## src/rtl/aquarium_mode_sequencer_if.sv

```systemverilog
// Sensor sample handshake into aquarium_mode_sequencer: the source drives valid/id/data,
// the sequencer answers with ready.
interface aquarium_mode_sequencer_if;
    logic       sample_valid;
    logic [1:0] sample_id;
    logic [7:0] sample_data;
    logic       sample_ready;

    modport master (
        output sample_valid,
        output sample_id,
        output sample_data,
        input  sample_ready
    );

    modport slave (
        input  sample_valid,
        input  sample_id,
        input  sample_data,
        output sample_ready
    );
endinterface

```

## src/rtl/aquarium_mode_sequencer.sv

```systemverilog
// Aquarium display-mode sequencer: loads range-checked sensor samples and steps the display
// select code. Define AQ_ERR_AUTOCLR_EN to leave ERROR automatically after 4*DWELL_CYCLES.
module aquarium_mode_sequencer #(
    parameter int unsigned DWELL_CYCLES = 8,
    parameter logic [7:0]  CLEAN_MIN    = 8'd10,
    parameter logic [7:0]  TEMP_MAX     = 8'd40,
    parameter logic [7:0]  FOOD_MIN     = 8'd5,
    parameter logic [7:0]  SALT_MAX     = 8'd100
) (
    input  logic                            CLK,
    input  logic                            reset,
    input  logic                            start,
    input  logic                            err_clear,
    aquarium_mode_sequencer_if.slave        smp,
    output logic                            ld_cleanliness,
    output logic                            ld_temperature,
    output logic                            ld_food_storage,
    output logic                            ld_saltiness,
    output logic [7:0]                      d_out,
    output logic [4:0]                      select,
    output logic [7:0]                      count,
    output logic                            error
);

    // State encoding doubles as the registered display select code.
    typedef enum logic [4:0] {
        StIdle      = 5'b00000,
        StCount     = 5'b00001,
        StShowClean = 5'b00010,
        StShowTemp  = 5'b00100,
        StShowFood  = 5'b01000,
        StShowSalt  = 5'b10000,
        StError     = 5'b11111
    } state_e;

    localparam logic [9:0] DwellLast = 10'(DWELL_CYCLES - 1);
`ifdef AQ_ERR_AUTOCLR_EN
    localparam logic [9:0] ErrLast = 10'(4 * DWELL_CYCLES - 1);
`endif

    state_e     state_q, state_d;
    logic [9:0] dwell_q, dwell_d;
    logic [7:0] count_q, count_d;
    logic [7:0] d_out_q, d_out_d;
    logic [3:0] ld_q, ld_d;
    logic       ready_q, ready_d;
    logic       accept, range_fail, dwell_done;

    always_ff @(posedge CLK or posedge reset) begin
        if (reset) begin
            state_q <= StIdle;
            dwell_q <= '0;
            count_q <= '0;
            d_out_q <= '0;
            ld_q    <= '0;
            ready_q <= 1'b0;
        end else begin
            state_q <= state_d;
            dwell_q <= dwell_d;
            count_q <= count_d;
            d_out_q <= d_out_d;
            ld_q    <= ld_d;
            ready_q <= ready_d;
        end
    end

    always_comb begin
        state_d    = state_q;
        dwell_d    = dwell_q;
        count_d    = count_q;
        d_out_d    = d_out_q;
        ld_d       = 4'b0000;
        range_fail = 1'b0;
        accept     = smp.sample_valid && ready_q;
        dwell_done = (dwell_q == DwellLast);

        unique case (smp.sample_id)
            2'd0:    range_fail = smp.sample_data < CLEAN_MIN;
            2'd1:    range_fail = smp.sample_data > TEMP_MAX;
            2'd2:    range_fail = smp.sample_data < FOOD_MIN;
            default: range_fail = smp.sample_data > SALT_MAX;
        endcase

        unique case (state_q)
            StIdle:      if (start) state_d = StCount;
            StCount:     if (dwell_done) state_d = StShowClean;
            StShowClean: if (dwell_done) state_d = StShowTemp;
            StShowTemp:  if (dwell_done) state_d = StShowFood;
            StShowFood:  if (dwell_done) state_d = StShowSalt;
            StShowSalt:  if (dwell_done) state_d = StCount;
            StError: begin
                if (err_clear) state_d = StIdle;
`ifdef AQ_ERR_AUTOCLR_EN
                else if (dwell_q == ErrLast) state_d = StIdle;
`endif
            end
            default:     state_d = StIdle;
        endcase

        // A bad sample lands in ERROR on the same edge that raises its strobe.
        if (accept && range_fail) state_d = StError;

        if (accept) begin
            ld_d    = 4'b0001 << smp.sample_id;
            d_out_d = smp.sample_data;
        end

        if (state_d != state_q) begin
            dwell_d = '0;
        end else if (state_q != StIdle && state_q != StError) begin
            dwell_d = dwell_q + 10'd1;
        end
`ifdef AQ_ERR_AUTOCLR_EN
        else if (state_q == StError) begin
            dwell_d = dwell_q + 10'd1;
        end
`endif

        if (state_d == StCount && state_q != StCount) count_d = count_q + 8'd1;

        ready_d = (state_d != StError) && !accept;
    end

    assign smp.sample_ready  = ready_q;
    assign ld_cleanliness    = ld_q[0];
    assign ld_temperature    = ld_q[1];
    assign ld_food_storage   = ld_q[2];
    assign ld_saltiness      = ld_q[3];
    assign d_out             = d_out_q;
    assign select            = state_q;
    assign count             = count_q;
    assign error             = (state_q == StError);

endmodule
```

## src/flat_wrapper.sv

```systemverilog
// flat-port wrapper written by rule: the top's interface ports become plain ports
module aquarium_mode_sequencer_flat 
#(
    parameter int unsigned DWELL_CYCLES = 8,
    parameter logic [7:0]  CLEAN_MIN    = 8'd10,
    parameter logic [7:0]  TEMP_MAX     = 8'd40,
    parameter logic [7:0]  FOOD_MIN     = 8'd5,
    parameter logic [7:0]  SALT_MAX     = 8'd100
)
  (CLK, reset, start, err_clear, ld_cleanliness, ld_temperature, ld_food_storage, ld_saltiness, d_out, select, count, error, smp_sample_valid, smp_sample_id, smp_sample_data, smp_sample_ready);
  aquarium_mode_sequencer_if smp_i ();
  input  logic CLK;
  input  logic reset;
  input  logic start;
  input  logic err_clear;
  output logic ld_cleanliness;
  output logic ld_temperature;
  output logic ld_food_storage;
  output logic ld_saltiness;
  output logic [7:0] d_out;
  output logic [4:0] select;
  output logic [7:0] count;
  output logic error;
  input wire logic [$bits(smp_i.sample_valid)-1:0] smp_sample_valid;
  input wire logic [$bits(smp_i.sample_id)-1:0] smp_sample_id;
  input wire logic [$bits(smp_i.sample_data)-1:0] smp_sample_data;
  output wire logic [$bits(smp_i.sample_ready)-1:0] smp_sample_ready;
  assign smp_i.sample_valid = smp_sample_valid;
  assign smp_i.sample_id = smp_sample_id;
  assign smp_i.sample_data = smp_sample_data;
  assign smp_sample_ready = smp_i.sample_ready;
  aquarium_mode_sequencer #(.DWELL_CYCLES(DWELL_CYCLES), .CLEAN_MIN(CLEAN_MIN), .TEMP_MAX(TEMP_MAX), .FOOD_MIN(FOOD_MIN), .SALT_MAX(SALT_MAX)) u_core (.CLK(CLK), .reset(reset), .start(start), .err_clear(err_clear), .smp(smp_i), .ld_cleanliness(ld_cleanliness), .ld_temperature(ld_temperature), .ld_food_storage(ld_food_storage), .ld_saltiness(ld_saltiness), .d_out(d_out), .select(select), .count(count), .error(error));
endmodule
```

## config.mk

```make
export PLATFORM = asap7
export DESIGN_NAME = aquarium_mode_sequencer_flat
export DESIGN_NICKNAME = d
export VERILOG_FILES = /design/src/rtl/aquarium_mode_sequencer_if.sv /design/src/rtl/aquarium_mode_sequencer.sv /design/src/flat_wrapper.sv
export SDC_FILE = /design/constraint.sdc
export NUM_CORES = 1
export LEC_CHECK = 0
export BUFFER_PORTS_ARGS = -buffer_cell BUFx2_ASAP7_75t_R
export CORE_MARGIN = 1.5
export CORE_UTILIZATION = 35
export CORNER = BC
export DETAILED_ROUTE_END_ITERATION = 16
export PLACE_DENSITY = 0.55
export SLEW_MARGIN = 20
export SYNTH_ARGS = -nofsm -noshare
export SYNTH_HDL_FRONTEND = slang
export SYNTH_SLANG_ARGS = --single-unit
```

## constraint.sdc

```tcl
# times in ps, capacitances in fF
create_clock -name CLK -period 605 [get_ports CLK]
set_input_delay 30.25 -clock CLK [delete_from_list [all_inputs] [get_ports CLK]]
set_output_delay 30.25 -clock CLK [all_outputs]
set_load 1 [all_outputs]
```

## asap7_excerpts/config.mk

```make
# Some lines of asap7/config.mk
# The design's config.mk overrides what is set with ?=.
export DONT_USE_CELLS          = *x1p*_ASAP7* *xp*_ASAP7*
export DONT_USE_CELLS          += SDF* ICG*
export IO_PLACER_H             ?= M4
export IO_PLACER_V             ?= M5
export MIN_ROUTING_LAYER       ?= M2
export MIN_CLK_ROUTING_LAYER   ?= M4
export MAX_ROUTING_LAYER       ?= M7
```

## asap7_excerpts/tech.lef

```lef
# Some lines of asap7/lef/asap7_tech_1x_201209.lef
LAYER M2
  TYPE ROUTING ;
  DIRECTION HORIZONTAL ;
  WIDTH 0.018 ;
  PITCH 0.045 0.036 ;
END M2
LAYER M3
  TYPE ROUTING ;
  DIRECTION VERTICAL ;
  PITCH 0.036 ;
  WIDTH 0.018 ;
END M3
LAYER M4
  TYPE ROUTING ;
  DIRECTION HORIZONTAL ;
  PITCH 0.048 ;
  WIDTH 0.024 ;
END M4
LAYER M5
  TYPE ROUTING ;
  DIRECTION VERTICAL ;
  PITCH 0.048 ;
  WIDTH 0.024 ;
END M5
LAYER M6
  TYPE ROUTING ;
  DIRECTION HORIZONTAL ;
  PITCH 0.064 ;
  WIDTH 0.032 ;
END M6
LAYER M7
  TYPE ROUTING ;
  DIRECTION VERTICAL ;
  PITCH 0.064 ;
  WIDTH 0.032 ;
  TYPE ROUTING ;
  DIRECTION VERTICAL ;
END M7
# Some lines of asap7/lef/asap7sc7p5t_28_R_1x_220121a.lef
SITE asap7sc7p5t
  CLASS CORE ;
  SIZE 0.054 BY 0.270 ;
END asap7sc7p5t
```

## asap7_excerpts/setRC.tcl

```tcl
# Some lines of asap7/setRC.tcl
# Resistance in kohm and capacitance in fF, per um of wire. Final timing uses extracted values instead.
set_layer_rc -layer M2 -resistance 4.62311E-02 -capacitance 1.84542E-01
set_layer_rc -layer M3 -resistance 3.63251E-02 -capacitance 1.53955E-01
set_layer_rc -layer M4 -resistance 2.03083E-02 -capacitance 1.89434E-01
set_layer_rc -layer M5 -resistance 1.93005E-02 -capacitance 1.71593E-01
set_layer_rc -layer M6 -resistance 1.18619E-02 -capacitance 1.76146E-01
set_layer_rc -layer M7 -resistance 1.25311E-02 -capacitance 1.47030E-01
set_wire_rc -signal -resistance 3.23151E-02 -capacitance 1.73323E-01
set_wire_rc -clock -resistance 5.13971E-02 -capacitance 1.44549E-01
```

## asap7_excerpts/cells.lib

```liberty
/* Parts of the Liberty data used for synthesis and timing (excerpt, values as in the source).
   Cells: for some kinds of gate, the type with the most instances after synthesis (run 1). It also
   covers part of the worst setup path after synthesis (run 1). Some of that path's arcs have their
   delay table, in full. Of an arc's conditions, only those that set its delay on the path are kept.
   All files have the units and conditions of the first. Other cells, attributes and tables are
   omitted. */
/* asap7/lib/NLDM/asap7sc7p5t_INVBUF_RVT_FF_nldm_220122.lib.gz */
library (asap7sc7p5t_INVBUF_RVT_FF_nldm_211120) {
  delay_model : table_lookup;
  capacitive_load_unit (1,ff);
  leakage_power_unit : "1pW";
  time_unit : "1ps";
  voltage_unit : "1V";
  nom_temperature : 0;
  nom_voltage : 0.77;
  operating_conditions (PVT_0P77V_0C) {
    process : 1;
    temperature : 0;
    voltage : 0.77;
  }
  cell (INVx1_ASAP7_75t_R) {
    area : 0.04374;
    leakage_power () {
      value : 32.6162;
    }
    pin (Y) {
      direction : output;
      function : "!A";
      max_capacitance : 46.08;
    }
    pin (A) {
      direction : input;
      capacitance : 0.683716;
    }
  }
}
/* asap7/lib/NLDM/asap7sc7p5t_OA_RVT_FF_nldm_211120.lib.gz */
library (asap7sc7p5t_OA_RVT_FF_nldm_211120) {
  lu_table_template (delay_template_7x7_x1) {
    variable_1 : input_net_transition;
    variable_2 : total_output_net_capacitance;
  }
  cell (OA21x2_ASAP7_75t_R) {
    area : 0.10206;
    leakage_power () {
      value : 118.393;
    }
    pin (Y) {
      direction : output;
      function : "(A1 * B) + (A2 * B)";
      max_capacitance : 92.16;
    }
    pin (A1) {
      direction : input;
      capacitance : 0.618357;
    }
    pin (A2) {
      direction : input;
      capacitance : 0.64849;
    }
    pin (B) {
      direction : input;
      capacitance : 0.636321;
    }
  }
  cell (OA33x2_ASAP7_75t_R) {
    area : 0.1458;
    pin (Y) {
      direction : output;
      function : "(A1 * B1) + (A1 * B2) + (A1 * B3) + (A2 * B1) + (A2 * B2) + (A2 * B3) + (A3 * B1) + (A3 * B2) + (A3 * B3)";
      max_capacitance : 92.16;
      timing () {
        related_pin : "A3";
        timing_sense : positive_unate;
        timing_type : combinational;
        when : "(!A1 * !A2 * B1 * !B2 * !B3)";
        cell_rise (delay_template_7x7_x1) {
          index_1 ("5, 10, 20, 40, 80, 160, 320");
          index_2 ("1.44, 2.88, 5.76, 11.52, 23.04, 46.08, 92.16");
          values ( \
            "18.6607, 21.3244, 25.8375, 33.9161, 49.3623, 79.8908, 140.791", \
            "19.6713, 22.3425, 26.8755, 34.9552, 50.3902, 80.9261, 141.829", \
            "21.5971, 24.2425, 28.7597, 36.835, 52.2761, 82.8097, 143.712", \
            "24.7074, 27.417, 31.9781, 40.1235, 55.5847, 86.1068, 147.007", \
            "29.0679, 31.8634, 36.5085, 44.7125, 60.2381, 90.827, 151.752", \
            "34.5594, 37.5019, 42.3699, 50.6257, 66.1481, 96.8802, 157.77", \
            "39.9135, 43.2745, 48.4921, 57.0526, 72.7761, 103.418, 164.739" \
          );
        }
      }
    }
    pin (A1) {
      direction : input;
      capacitance : 0.578531;
    }
    pin (A2) {
      direction : input;
      capacitance : 0.549407;
    }
    pin (A3) {
      direction : input;
      capacitance : 0.613542;
    }
    pin (B1) {
      direction : input;
      capacitance : 0.612837;
    }
    pin (B2) {
      direction : input;
      capacitance : 0.593412;
    }
    pin (B3) {
      direction : input;
      capacitance : 0.648884;
    }
  }
}
/* asap7/lib/NLDM/asap7sc7p5t_SIMPLE_RVT_FF_nldm_211120.lib.gz */
library (asap7sc7p5t_SIMPLE_RVT_FF_nldm_250407) {
  cell (AND4x2_ASAP7_75t_R) {
    area : 0.11664;
    cell_leakage_power : 82.5272;
    leakage_power () {
      value : 82.5272;
    }
    pin (Y) {
      direction : output;
      function : "(A * B * C * D)";
      max_capacitance : 92.16;
    }
    pin (A) {
      direction : input;
      capacitance : 0.656848;
    }
    pin (B) {
      direction : input;
      capacitance : 0.613642;
    }
    pin (C) {
      direction : input;
      capacitance : 0.611367;
    }
    pin (D) {
      direction : input;
      capacitance : 0.629098;
    }
  }
  cell (XNOR2x2_ASAP7_75t_R) {
    area : 0.16038;
    cell_leakage_power : 154.365;
    leakage_power () {
      value : 154.365;
    }
    pin (Y) {
      direction : output;
      function : "(A * B) + (!A * !B)";
      max_capacitance : 92.16;
    }
    pin (A) {
      direction : input;
      capacitance : 1.08224;
    }
    pin (B) {
      direction : input;
      capacitance : 1.01434;
    }
  }
}
/* asap7/lib/NLDM/asap7sc7p5t_SEQ_RVT_FF_nldm_220123.lib */
library (asap7sc7p5t_SEQ_RVT_FF_nldm_220123) {
  lu_table_template (delay_template_7x7) {
    variable_1 : input_net_transition;
    variable_2 : total_output_net_capacitance;
  }
  cell (DFFASRHQNx1_ASAP7_75t_R) {
    area : 0.37908;
    leakage_power () {
      value : 190.671;
    }
    pin (QN) {
      direction : output;
      function : "IQN";
      max_capacitance : 46.08;
      timing () {
        related_pin : "CLK";
        timing_sense : non_unate;
        timing_type : rising_edge;
        cell_rise (delay_template_7x7) {
          index_1 ("5, 10, 20, 40, 80, 160, 320");
          index_2 ("0.72, 1.44, 2.88, 5.76, 11.52, 23.04, 46.08");
          values ( \
            "36.9439, 40.4758, 46.3054, 55.9834, 72.4464, 103.23, 163.707", \
            "38.459, 42.001, 47.8334, 57.5094, 74.0094, 104.727, 165.441", \
            "41.1668, 44.7092, 50.5411, 60.2201, 76.7139, 107.432, 168.159", \
            "45.1073, 48.6359, 54.4694, 64.1477, 80.6348, 111.372, 172.001", \
            "50.24, 53.786, 59.6159, 69.2883, 85.7843, 116.456, 177.253", \
            "56.9003, 60.432, 66.263, 75.9417, 92.3965, 123.158, 183.723", \
            "64.9872, 68.507, 74.3301, 83.9773, 100.474, 131.281, 191.669" \
          );
        }
      }
    }
    pin (CLK) {
      direction : input;
      capacitance : 0.503152;
    }
    pin (D) {
      direction : input;
      capacitance : 0.623429;
    }
    pin (RESETN) {
      direction : input;
      capacitance : 0.802909;
    }
    pin (SETN) {
      direction : input;
      capacitance : 1.16446;
    }
    ff (IQN,IQNN) {
      clear : "!SETN";
      clocked_on : "CLK";
      next_state : "!D";
      preset : "!RESETN";
    }
  }
}
```

# Yosys cells after proc, flatten, opt, wreduce, memory -nomap -nowiden
# Index checks and enable logic that the tools add are counted.
[totals]
ff_bits = 36
inputBits = 15
[classes]
add_sub_neg = 2
n_lt_le_gt_ge = 4
n_eq_ne = 14
n_shift = 1
mux = 13
reduce_logical = 10
[ops]
columns = ["operator", "count"]
rows = [
  ["5-bit 2-to-1 mux", 8],
  ["5-bit one-hot mux with 7 select lines", 1],
  ["10-bit 2-to-1 mux", 2],
  ["10-bit by 1-bit adder with 10-bit output (second input constant)", 1],
  ["10-bit by 3-bit == test with 1-bit output (second input constant)", 1],
  ["5-bit by 1-bit == test with 1-bit output (second input constant)", 2],
  ["5-bit == test (second input constant)", 2],
  ["5-bit inequality test (second input constant)", 2],
  ["8-bit by 1-bit adder with 8-bit output (second input constant)", 1],
  ["8-bit by 6-bit > comparator with 1-bit output (second input constant)", 1],
  ["8-bit by 7-bit > comparator with 1-bit output (second input constant)", 1],
  ["8-bit by 3-bit less-than comparator with 1-bit output (second input constant)", 1],
  ["8-bit by 4-bit less-than comparator with 1-bit output (second input constant)", 1],
  ["5-bit by 2-bit == test with 1-bit output (second input constant)", 1],
  ["5-bit by 3-bit == test with 1-bit output (second input constant)", 1],
  ["5-bit by 4-bit == test with 1-bit output (second input constant)", 1],
  ["1-bit logical AND", 5],
  ["5-bit logical NOT", 1],
  ["5-bit by 1-bit inequality test with 1-bit output (second input constant)", 1],
  ["5-bit inequality test", 1],
  ["5-bit nonzero test", 1],
  ["4-bit 2-to-1 mux", 1],
  ["1-bit by 2-bit left shift with 4-bit output (first input constant)", 1],
  ["1-bit one-hot mux with 3 select lines", 1],
  ["other kinds (5)", 5],
]

# Longest topological paths before layout
# Gate-level depths: netlist (run 1).
[logic_depth]
ltp_word = 6
mapped_depth = 9
ltp_nobuf = 7

# Worst setup path after synthesis (run 1)
# OpenSTA, ideal clock, no wires.
[synth_path]
path_type = "register -> register"
from = "register u_core.dwell_q[1]"
to = "register u_core.dwell_q[0]"
arrival_ps = 220.8
required_time_ps = 590.1
setup_slack_ps = 369.2
path_stages_with_launch = 9
path_buffers = 1
path_cell_list = "DFFASRHQNx1 NOR3x1 NAND3x1 AND4x1 OA33x2 OA22x2 AND4x1 BUFx3 AND4x2"
[synth_between]
elab_chain_len = 6
word_cells_on_any_way = 11
cone_classes = "eq/ne: 2; mux: 8; reduce/logical: 1"
[synth_lines]
columns = ["item", "line_no", "source"]
rows = [
  ["from (decl)", "aquarium_mode_sequencer.sv:42", "logic [9:0] dwell_q, dwell_d;"],
  ["from (signal assigned)", "aquarium_mode_sequencer.sv:59", "dwell_q <= dwell_d;"],
  ["10-bit by 3-bit == test with 1-bit output *", "aquarium_mode_sequencer.sv:75", "dwell_done = (dwell_q == DwellLast);"],
  ["5-bit 2-to-1 mux, on equally long branches", "--", ""],
  ["5-bit one-hot mux with 7 select lines *", "aquarium_mode_sequencer.sv:84", "unique case (state_q)"],
  ["5-bit 2-to-1 mux *", "aquarium_mode_sequencer.sv:101", "if (accept && range_fail) state_d = StError;"],
  ["5-bit inequality test *", "aquarium_mode_sequencer.sv:108", "if (state_d != state_q) begin"],
  ["10-bit 2-to-1 mux or 2-bit nonzero test (tied branches)", "--", ""],
]
# Mark *: on every way between the ends. The rest lies on a longest branch, timed or not.
# A chain may end at the register's enable or synchronous reset.

# Final worst setup path (run 1)
[layout_path]
from = "register u_core.state_q[2] (netlist: u_core.select[2])"
to = "register u_core.dwell_q[6]"
[layout_between]
elab_chain_len = 5
word_cells_on_any_way = 22
cone_classes = "eq/ne: 8; mux: 10; reduce/logical: 4"
[layout_lines]
columns = ["item", "line_no", "source"]
rows = [
  ["from (decl)", "aquarium_mode_sequencer.sv:41", "state_e state_q, state_d;"],
  ["from (signal assigned)", "aquarium_mode_sequencer.sv:51", "state_q <= StIdle;"],
  ["from (signal assigned)", "aquarium_mode_sequencer.sv:58", "state_q <= state_d;"],
  ["5-bit == test, or another cell as far along", "aquarium_mode_sequencer.sv:84", ""],
  ["5-bit one-hot mux with 7 select lines", "aquarium_mode_sequencer.sv:84", ""],
  ["5-bit 2-to-1 mux", "aquarium_mode_sequencer.sv:101", ""],
  ["5-bit inequality test", "aquarium_mode_sequencer.sv:108", ""],
  ["10-bit 2-to-1 mux or 2-bit nonzero test (tied branches)", "--", ""],
]
# Several ways; a longest one is shown, not always the timed one.

# Use of the excerpt's cells after synthesis (run 1)
[synth_cell_usage]
columns = ["cell", "count", "area_um2"]
rows = [
  ["DFFASRHQNx1", 36, 13.647],
  ["INVx1", 36, 1.575],
  ["OA21x2", 13, 1.327],
  ["XNOR2x2", 12, 1.925],
  ["AND4x2", 11, 1.283],
  ["OA33x2", 1, 0.146],
  ["other types (32)", 105, 10.818],
  ["all cells", 214, 30.720],
]

# Worst setup path after synthesis (run 1), arc by arc
# OpenSTA, ideal clock, no wires.
[synth_launch]
path_type = "register -> register"
launch_clk_at_ps = 0.0
[synth_arcs]
columns = ["cell", "pins", "edge_in_out", "input_slew_ps", "load_cap_fF", "cell_delay_ps", "t_out_ps"]
rows = [
  ["DFFASRHQNx1", "CLK to QN", "rise to rise", 0.0, 3.11, 45.5, 45.5],
  ["NOR3x1", "B to Y", "rise to fall", 28.7, 4.26, 24.1, 69.6],
  ["NAND3x1", "C to Y", "fall to rise", 31.7, 3.61, 28.0, 97.5],
  ["AND4x1", "D to Y", "rise to rise", 35.1, 1.19, 26.2, 123.7],
  ["OA33x2", "A3 to Y", "rise to rise", 13.5, 0.56, 18.7, 142.4],
  ["OA22x2", "B1 to Y", "rise to rise", 6.9, 0.66, 15.9, 158.3],
  ["AND4x1", "A to Y", "rise to rise", 6.5, 0.69, 19.3, 177.6],
  ["BUFx3", "A to Y", "rise to rise", 10.2, 6.56, 18.5, 196.0],
  ["AND4x2", "A to Y", "rise to rise", 16.2, 0.62, 24.8, 220.8],
]
[synth_capture]
arrival_ps = 220.8
required_time_ps = 590.1
setup_slack_ps = 369.2

==> results of run 1 <==
==> report_power, final <==
part,total (W),internal [W],switching [W]
registers,0.000111,0.0000908,0.0000202
logic,0.000122,0.0000638,0.0000578
clock network,0.0000673,0.0000349,0.0000324
==> area by class of cell <==
cell class	instances	share of cell area
Tap cell	68	0.05317
Timing Repair Buffer	42	0.08210
Clock buffer	7	0.02228
Tie cell	36	0.04222
Clock inverter	1	0.002737
Multi-Input combinational cell	128	0.3847
Inverter	39	0.04691
Sequential cell	36	0.3659
==> logic make-up (layout without fill, tap and decap cells) <==
| logic type | after synthesis | after routing |
|---|---|---|
| buf+inv | 49 | 89 |
| other cells | 1 | 36 |
| compound gates | 42 | 42 |
| simple gates | 72 | 72 |
| xor+xnor | 14 | 14 |
| flops | 36 | 36 |
==> per-stage QoR <==
| stage | cells | hold WS (ps) | worst slack, ps | power, W |
|---|---|---|---|---|
| 3_5_place_dp | 348 | 41.89 | 341.4 | 0.0002355 |
| 4_1_cts | 356 | 0.4734 | 336.8 | 0.0003023 |
| 2_1_floorplan | 249 | 29.04 | 369.2 | 0.0002135 |
| 6_report | 357 | 4.617 | 333.2 | 0.0003000 |
| 5_1_grt | 357 | 2.553 | 327.3 | 0.0003121 |
| 3_3_place_gp | 348 | 41.58 | 342.8 | 0.0002357 |
==> worst paths after layout <==
| kind | start | end | slack (ps) | cells past startpoint |
|---|---|---|---|---|
| setup / recovery | u_core.select[2] | u_core.dwell_q[6] | 333 | 5 |
| hold / removal | smp_sample_id[1] | u_core.ld_q[2] | 5 | 2 |
| setup reg to reg | u_core.select[2] | u_core.dwell_q[6] | 333 | 5 |
| hold reg to reg | u_core.count[7] | u_core.count[7] | 42 | 2 |
| max in group asynchronous | reset | u_core.dwell_q[6] | 526 | 2 |
| min in group asynchronous | reset | u_core.count[5] | 42 | 2 |
==> metal layers <==
metal  part of all wire  up-vias  track usage
M3                 0.47      120      0.09138
M7                    0        -            0
M6                    0        0            0
M1                    -      837            -
M2                 0.38     1184       0.1105
M4                 0.10       26      0.01702
M5                0.043        0      0.01590
==> sequential cells by signal, summed over array words and instances (netlist names) <==
name and cells:
u_core.count 8, u_core.d_out 8, u_core.ld_q 4, u_core.smp.sample_ready 1, u_core.select 5, u_core.dwell_q 10
==> critical path, stage by stage, from the launching register on <==
cell,delay [ps]
DFFASRHQNx1,68
OR5x2,50
OAI22x1,36
OA22x2,24
AND4x1,42
AND4x2,34
==> layout by cell type (no fill, tap or decap), types with 2 or more instances in the layout <==
cell	synthesis	layout
OR2x2	4	4
OR3x1	6	6
BUFx12	0	2
AOI21x1	3	3
BUFx2	2	47
XNOR2x1	2	2
XNOR2x2	12	12
OA21x2	13	13
NAND2x1	3	3
AND4x2	11	11
DFFASRHQNx1	36	36
NAND3x1	3	3
AND5x1	2	2
AND4x1	4	4
OA22x2	3	3
OR5x1	3	3
OR3x2	2	2
TIEHIx1	1	36
INVx2	3	3
OR2x4	2	2
NOR2x1	4	4
AND2x2	9	9
OR4x1	5	5
AOI22x1	2	2
OAI21x1	4	4
INVx1	36	36
OA211x2	3	3
AND3x1	10	10
AO21x1	11	11
==> results by group, run 1 <==
Run status
  • Run status: complete, no violations

STA
  • RSZ-0062 raised after global routing: false
  • Min Tclk post-route: 271.8 ps
  • Post-Route Skew: 3.827 ps
  • Final Hold Vio Count: 0
  • Final setup vio count: 0
  • Pins Over Slew Limit: 0
  • Worst-margin pin slew: 221.0 ps
  • Final Cycle Share: 0.4492
  • TNS Setup: 0 ps
  • Fmax: 3.680 GHz
  • Worst rel slew slack: 0.3094

Place
  • Final HPWL DP: 448.4 um
  • Cell Area, Placed: 36.29 um2
  • RePlAce Congestion: 0.5497
  • PortBufs: 41

Pwr
  • Peak VDD IR: 1.824 mV
  • Leak pwr: 18.41 nW
  • Power Dens Cells: 8045 nW/um2

Hold path
  • Min-delay worst type: in2reg

Critical path
  • Critical Path AT: 298 ps
  • Critical Path Fanout Max: 12
  • Type of origin of the critical path: register
  • Critical Path RT: 631 ps
  • Critical Path End Type: register
  • Critical path class: reg2reg

Finish
  • Antenna cells: 0
  • Core Util, Final: 0.4349
  • Synth-to-layout area growth: 21.40%
  • Footprint of the multi-input gates: 14.35 um2
  • Filler cells: 480
  • Design area: 37.30 um2
  • Final #Nets: 303
  • Share of post-route cells with drive strength above 1: 0.4048
  • Seq. cell area: 13.65 um2

Clock network
  • PostCTS Resize Cnt: 0
  • Worst skew pair latency: 39 ps
  • Clock slew at reported path FFs: 29 ps
  • Num CTS Buffers: 5
  • Max H-tree Level: 2
  • Root Driver: BUFx2
  • Clock sink total: 36
  • Max Root-Sink Buffers: 2
  • Hold buffers post-CTS: 0
  • CTS tree: done
  • Postcts setup bufs: 0

Detailed routing
  • Post-DRT Antenna Nets: 0
  • Average wire per standard cell: 1.644 um
  • Routed via count: 2167
  • DR WL M3: 276 um
  • M4 Routed Length: 61 um
  • # DRC: 0
  • M2 WL: 224 um
  • Vias per Instance: 6.070
  • DRT iter0 DRCs: 61
  • Drt pass-1 iters: 3
  • Final WL: 587 um

Logic synthesis
  • Register area share after synthesis: 0.4442
  • Asr flop ratio synth: 1.000
  • Synth top area share: 0.4442
  • Synth area leaders: DFFASRHQNx1, XNOR2x2, INVx1
  • Syn Inst Count: 214
  • Fraction of the mapped netlist area in compound gates: 0.1528
  • Netlist Area Pre-Place: 30.72 um2
  • Synth cell types: 38
  • Most used DFF post-synth: DFFASRHQNx1
  • Post-synthesis simple-gate area fraction: 0.2402
  • Most frequent cells after synthesis: DFFASRHQNx1, INVx1, OA21x2
  • Adder-cell share of the synthesized area: 0
  • Xor/xnor share of the synthesized area: 0.07404
  • Synth warn: 1
  • #FFs+latches synth: 36
  • Avg Cell Area, Syn: 0.1436 um2
  • Largest family of logic cells by synthesized area: simple AND/OR/NAND/NOR gates
  • Cell taking the most area after synthesis: DFFASRHQNx1

Run
  • Max-cap violations: 0

Global routing
  • Total grt overflow: 0
  • Total GRT Usage: 0.04791
  • Vias in the first global route: 2026
  • Largest net degree at the start of global routing: 37
  • First-pass GRT wire length: 957 um

Floorplanning
  • I/O pins: 42
  • Initial Utilization: 0.3582
  • Rows: 34
  • Core box area: 85.76 um2
  • Die ar.: 153.0 um2
  • Die Ht: 12.37 um
  • Die width: 12.37 um
(Power assumes the default switching activity.)
==> inputs of run 2 (changes only) <==
==> constraint.sdc (replaced) <==
# times in ps, capacitances in fF
create_clock -name CLK -period 260 [get_ports CLK]
set_input_delay 13 -clock CLK [delete_from_list [all_inputs] [get_ports CLK]]
set_output_delay 13 -clock CLK [all_outputs]
set_load 1 [all_outputs]
==> results by group, run 2 (synthesis results as in run 1) <==
Global routing
  • Vias in the first global route: 2050
  • Total GRT Usage: 0.04975
  • First-pass GRT wire length: 985 um
  • M3 GRT Util: 0.09760
  • Largest net degree at the start of global routing: 20
  • Grt M4 use: 0.01964
  • Total grt overflow: 0
  • GR peak layer: M2
  • M2 global-route usage: 0.1123

Finish
  • Most common cell after layout, fill and taps aside: BUFx2
  • Final #Nets: 339
  • Synth-to-layout area growth: 30.42%
  • Antenna cells: 0
  • Reg with most FFs: u_core.dwell_q
  • Max reg flops: 10
  • Share of post-route cells with drive strength above 1: 0.4722
  • Commonest non-fill, non-tap cells in the layout: BUFx2, INVx1, DFFASRHQNx1, TIEHIx1, BUFx3
  • Layout Cells excl Fill: 392
  • Design area: 40.07 um2
  • Filler cells: 472

Detailed routing
  • DRT iter0 DRCs: 69
  • Average wire per standard cell: 1.566 um
  • # DRC: 0
  • Post-DRT Antenna Nets: 0
  • Vias per Instance: 5.753
  • Final WL: 614 um
  • Routed via count: 2255
  • Drt pass-1 iters: 2

Run
  • Max-cap violations: 0

Pwr
  • Power Dens Cells: 17600 nW/um2
  • Comb power frac: 0.472
  • Clock Power Share: 0.180
  • Leak pwr: 21.24 nW
  • Net Sw Frac: 0.3622
  • Peak VDD IR: 3.899 mV
  • Tot Pwr: 0.0007052 W
  • P_sw: 0.0002554 W
  • Sequential power share: 0.348
  • Cell-internal power: 0.0004497 W

STA
  • RSZ-0062 raised after global routing: false
  • TNS Setup: 0 ps
  • Pins Over Slew Limit: 0
  • Fmax: 3.996 GHz
  • Final Hold Vio Count: 0
  • Worst-margin pin slew: 114.7 ps
  • Post-Route Skew: 3.655 ps
  • Slack of the critical path: 9.734 ps
  • Final setup vio count: 0
  • Min Tclk post-route: 250.3 ps
  • Final Cycle Share: 0.9626
  • Worst rel slew slack: 0.6417

Clock network
  • Max H-tree Level: 2
  • Clock sink total: 36
  • Clock slew at reported path FFs: 24 ps
  • Root Driver: BUFx2
  • Worst skew pair latency: 38 ps
  • CTS tree: done
  • Num CTS Buffers: 5
  • Max Root-Sink Buffers: 2

Run status
  • Run status: complete, no violations

Place
  • Pre-CTS setup slack: 3.640 ps
  • PortBufs: 41
  • Final HPWL DP: 475.5 um
  • Cell Area, Placed: 37.69 um2
  • Dpl cells: 364
  • RePlAce Congestion: 0.5439

Floorplanning
  • Rows: 34
  • I/O pins: 42
  • Core box area: 85.76 um2
  • Die Ht: 12.37 um
  • Die ar.: 153.0 um2
  • Die width: 12.37 um
  • Initial Utilization: 0.3582

Critical path
  • Reg2reg start: u_core.select[4]
  • Critical Path RT: 284 ps
  • Slowest stage delay, CP: 56 ps
  • Critical Path End Type: register
  • CP max stage cell: DFFASRHQNx1
  • Critical Path AT: 274 ps
  • Cell mode on critical path: AND4x2
  • Crit. Startpoint: u_core.select[4]
  • Type of origin of the critical path: register
  • Critical path class: reg2reg
  • Critical Path Fanout Max: 10
  • Number of buffers and inverters on the critical path: 2
  • CP top delay family: simple AND/OR/NAND/NOR gates
  • Cell chain of the critical path: BUFx3, INVx2, AND4x1, OA211x2, OA33x2, OA22x2, AND4x2, AND4x2

Hold path
  • Min-delay worst type: in2reg
  • Hold Crit Start: smp_sample_data[6]
## run 2: cell count changes in the layout (fill, tap and decap cells not counted)
cell    before  now
BUFx3        0   19
AND4x2      11   12
INVx5        1    0
AND4x1       4    3
BUFx8        0    2
BUFx12       2    0
BUFx6f       0    1
BUFx2       47   63
## run 2: cell type report
cell class / instances / area (um2) / share of cell area
flip-flops and latches: 36 / 13.65 / 0.3406
multi-input cells: 128 / 14.36 / 0.3584
well taps: 68 / 1.983 / 0.04949
repair buffers: 78 / 6.036 / 0.1507
clock buffers: 7 / 0.7144 / 0.01783
inverters: 39 / 1.750 / 0.04367
tie cells: 36 / 1.575 / 0.03930
## run 2: routing by layer
| metal | vias to the layer above | wire length (um) |
|---|---|---|
| M7 | - | 0 |
| M2 | 1211 | 231 |
| M5 | 0 | 25 |
| M3 | 112 | 295 |
| M6 | 0 | 0 |
| M4 | 24 | 61 |
| M1 | 908 | - |
## run 2: worst paths after layout
check | slack (ps) | to | cells past startpoint
setup / recovery | 10 | u_core.dwell_q[7] | 8
hold / removal | 2 | u_core.d_out[6] | 3
setup reg to reg | 10 | u_core.dwell_q[7] | 8
hold reg to reg | 42 | u_core.count[7] | 2
max in group asynchronous | 184 | u_core.dwell_q[2] | 4
min in group asynchronous | 9 | u_core.count[5] | 3
## run 2: per-stage QoR
stage,hold WS (ps),utilization
5_1_grt,0.1096,0.4672
2_1_floorplan,11.79,-
6_report,2.131,0.4672
3_3_place_gp,27.97,0.4395
4_1_cts,0.08087,0.4636
3_5_place_dp,27.73,0.4395
## run 2: power by group through the flow
stage / clock network, W / logic, W / registers, W
5_1_grt: 0.000138 / 0.000349 / 0.000248
4_1_cts: 0.000131 / 0.000333 / 0.000246
6_report: 0.000127 / 0.000333 / 0.000245
3_5_place_dp: 0 / 0.000308 / 0.000258
3_3_place_gp: 0 / 0.000307 / 0.000257
2_1_floorplan: 0 / 0.000254 / 0.000243
## run 2: worst min-delay path, cell delays in order
cell and delay, ps:
BUFx2 10, BUFx2 15, OA21x2 17
## run 2: repair_timing
item | in CTS | in global routing
setup buffers | 4 | 0
hold endpoints to repair | 23 | 5
hold buffers | 13 | 4
gates resized for setup | 0 | 1
setup endpoints to repair | 8 | 10
==> inputs of run 3 (changes only) <==
--- a/config.mk
+++ b/config.mk
@@ -10,6 +10,7 @@
 export CORE_UTILIZATION = 35
 export CORNER = BC
 export DETAILED_ROUTE_END_ITERATION = 16
+export MAX_ROUTING_LAYER = M5
 export PLACE_DENSITY = 0.55
 export SLEW_MARGIN = 20
 export SYNTH_ARGS = -nofsm -noshare
==> results by group, run 3 (synthesis results as in run 1) <==
Critical path
  • CP top delay family: simple AND/OR/NAND/NOR gates
  • Critical Path Fanout Max: 6
  • Slowest stage delay, CP: 59 ps
  • Type of origin of the critical path: register
  • Critical Path RT: 288 ps
  • Crit. path cell count: 8
  • Critical Path End Type: register
  • CP max stage cell: DFFASRHQNx1
  • Reg2reg start: u_core.select[0]
  • RR Endpoint: u_core.dwell_q[9]
  • Critical Path AT: 281 ps
  • Number of buffers and inverters on the critical path: 1
  • Reg2reg path depth: 8
  • Critical path class: reg2reg
  • Reg2reg setup slack: 7 ps
  • Cell chain of the critical path: BUFx3, NAND3x1, OA211x2, AND4x1, AND3x2, AND2x2, XNOR2x1, AND4x2

Detailed routing
  • M2 WL: 239 um
  • DRT iter0 DRCs: 56
  • Routed via count: 2282
  • # DRC: 0
  • DR WL M3: 292 um
  • Vias per Instance: 5.836
  • M4 Routed Length: 55 um
  • Drt pass-1 iters: 3
  • Post-DRT Antenna Nets: 0
  • Average wire per standard cell: 1.573 um
  • Final WL: 615 um

Hold path
  • Hold Crit Start: smp_sample_data[7]
  • Hold Crit Depth: 3
  • Endpoint, Worst Hold: u_core.d_out[7]
  • Min-delay worst type: in2reg

Floorplanning
  • Die ar.: 153.0 um2
  • Rows: 34
  • Initial Utilization: 0.3582
  • I/O pins: 42
  • Die Ht: 12.37 um
  • Die width: 12.37 um
  • Core box area: 85.76 um2

Finish
  • Final #Nets: 338
  • Core Util, Final: 0.4660
  • Max reg flops: 10
  • Reg with most FFs: u_core.dwell_q
  • Filler cells: 466
  • Most common cell after layout, fill and taps aside: BUFx2
  • Layout Cells excl Fill: 391
  • Synth-to-layout area growth: 30.09%
  • Share of post-route cells with drive strength above 1: 0.4706
  • Commonest non-fill, non-tap cells in the layout: BUFx2, INVx1, DFFASRHQNx1, TIEHIx1, BUFx3
  • Antenna cells: 0

Global routing
  • Largest net degree at the start of global routing: 20
  • Total grt overflow: 0
  • Total GRT Usage: 0.06477
  • First-pass GRT wire length: 983 um
  • Vias in the first global route: 2096

Place
  • RePlAce Congestion: 0.5413
  • Final HPWL DP: 478.6 um
  • PortBufs: 41
  • Dpl cells: 365

Pwr
  • Leak pwr: 21.22 nW
  • Peak VDD IR: 3.903 mV
  • Power Dens Cells: 17740 nW/um2

Run status
  • Run status: complete, no violations

Clock network
  • CTS tree: done
  • Max Root-Sink Buffers: 2
  • Worst skew pair latency: 39 ps
  • Num CTS Buffers: 5
  • Max H-tree Level: 2
  • Root Driver: BUFx2
  • Clock sink total: 36
  • Clock slew at reported path FFs: 25 ps

STA
  • Post-Route Skew: 4.015 ps
  • RSZ-0062 raised after global routing: false
  • Fmax: 3.957 GHz
  • Min Tclk post-route: 252.7 ps
  • Final setup vio count: 0
  • TNS Setup: 0 ps
  • Final Hold Vio Count: 0
  • Worst-margin pin slew: 115.9 ps
  • Worst rel slew slack: 0.6378
  • Final Cycle Share: 0.9719
  • Pins Over Slew Limit: 0

Run
  • Max-cap violations: 0
-- run 3: area by class of cell --
cell class,instances,area (um2),area share
Tie cell,36,1.575,0.03940
Timing Repair Buffer,77,5.934,0.1485
Multi-Input combinational cell,128,14.36,0.3594
Tap cell,68,1.983,0.04962
Inverter,39,1.750,0.04378
Clock buffer,7,0.7144,0.01788
Sequential cell,36,13.65,0.3415
-- run 3: worst max-delay path by stage --
stage / to / start / slack, ps
floorplan: u_core.dwell_q[0] / u_core.dwell_q[1] / 24
global placement: u_core.dwell_q[7] / u_core.dwell_q[9] / 5
detailed placement: u_core.dwell_q[3] / u_core.select[0] / 4
CTS: u_core.dwell_q[6] / u_core.select[1] / 0.2
global route: u_core.dwell_q[9] / u_core.select[0] / 3
finish: u_core.dwell_q[9] / u_core.select[0] / 7
-- run 3: tightest hold or removal path, delay by kind of cell --
family / cells / cell delay [ps]
AOI/OAI and AO/OA: 1 / 16
buffers and inverters: 2 / 25
-- run 3: power by group --
part | total (W) | internal, W | switching, W
registers | 0.000249 | 0.000211 | 0.0000381
logic | 0.000331 | 0.000179 | 0.000152
clock network | 0.000129 | 0.0000605 | 0.0000684
total | 0.000709 | 0.000451 | 0.000258
-- run 3: what timing repair did --
action	in CTS	in global routing
endpoints found under the setup margin	8	10
hold buffers	13	1
hold endpoints to repair	20	2
setup buffers	2	3
resized for setup	0	1
cloned	0	0
-- run 3: per-layer routing --
layer	global-route usage	up-vias	share of wire
M4	0.01991	27	0.089
M6	-	0	0
M2	0.1131	1255	0.39
M3	0.09459	93	0.47
M5	0.01644	0	0.044
M1	-	907	-
M7	-	-	0
-- run 3: metrics by stage --
stage / setup WS (ps) / cell area, um2 / power (W) / hold slack [ps]
6_report: 7.294 / 39.96 / 0.0007091 / 2.164
5_1_grt: 2.554 / 39.96 / 0.0007363 / 0.09073
4_1_cts: 0.2430 / 39.61 / 0.0007059 / 0.2123
3_5_place_dp: 3.787 / 37.78 / 0.0005671 / 27.86
3_3_place_gp: 5.019 / 37.78 / 0.0005670 / 27.94
2_1_floorplan: 24.21 / 32.25 / 0.0004969 / 11.79
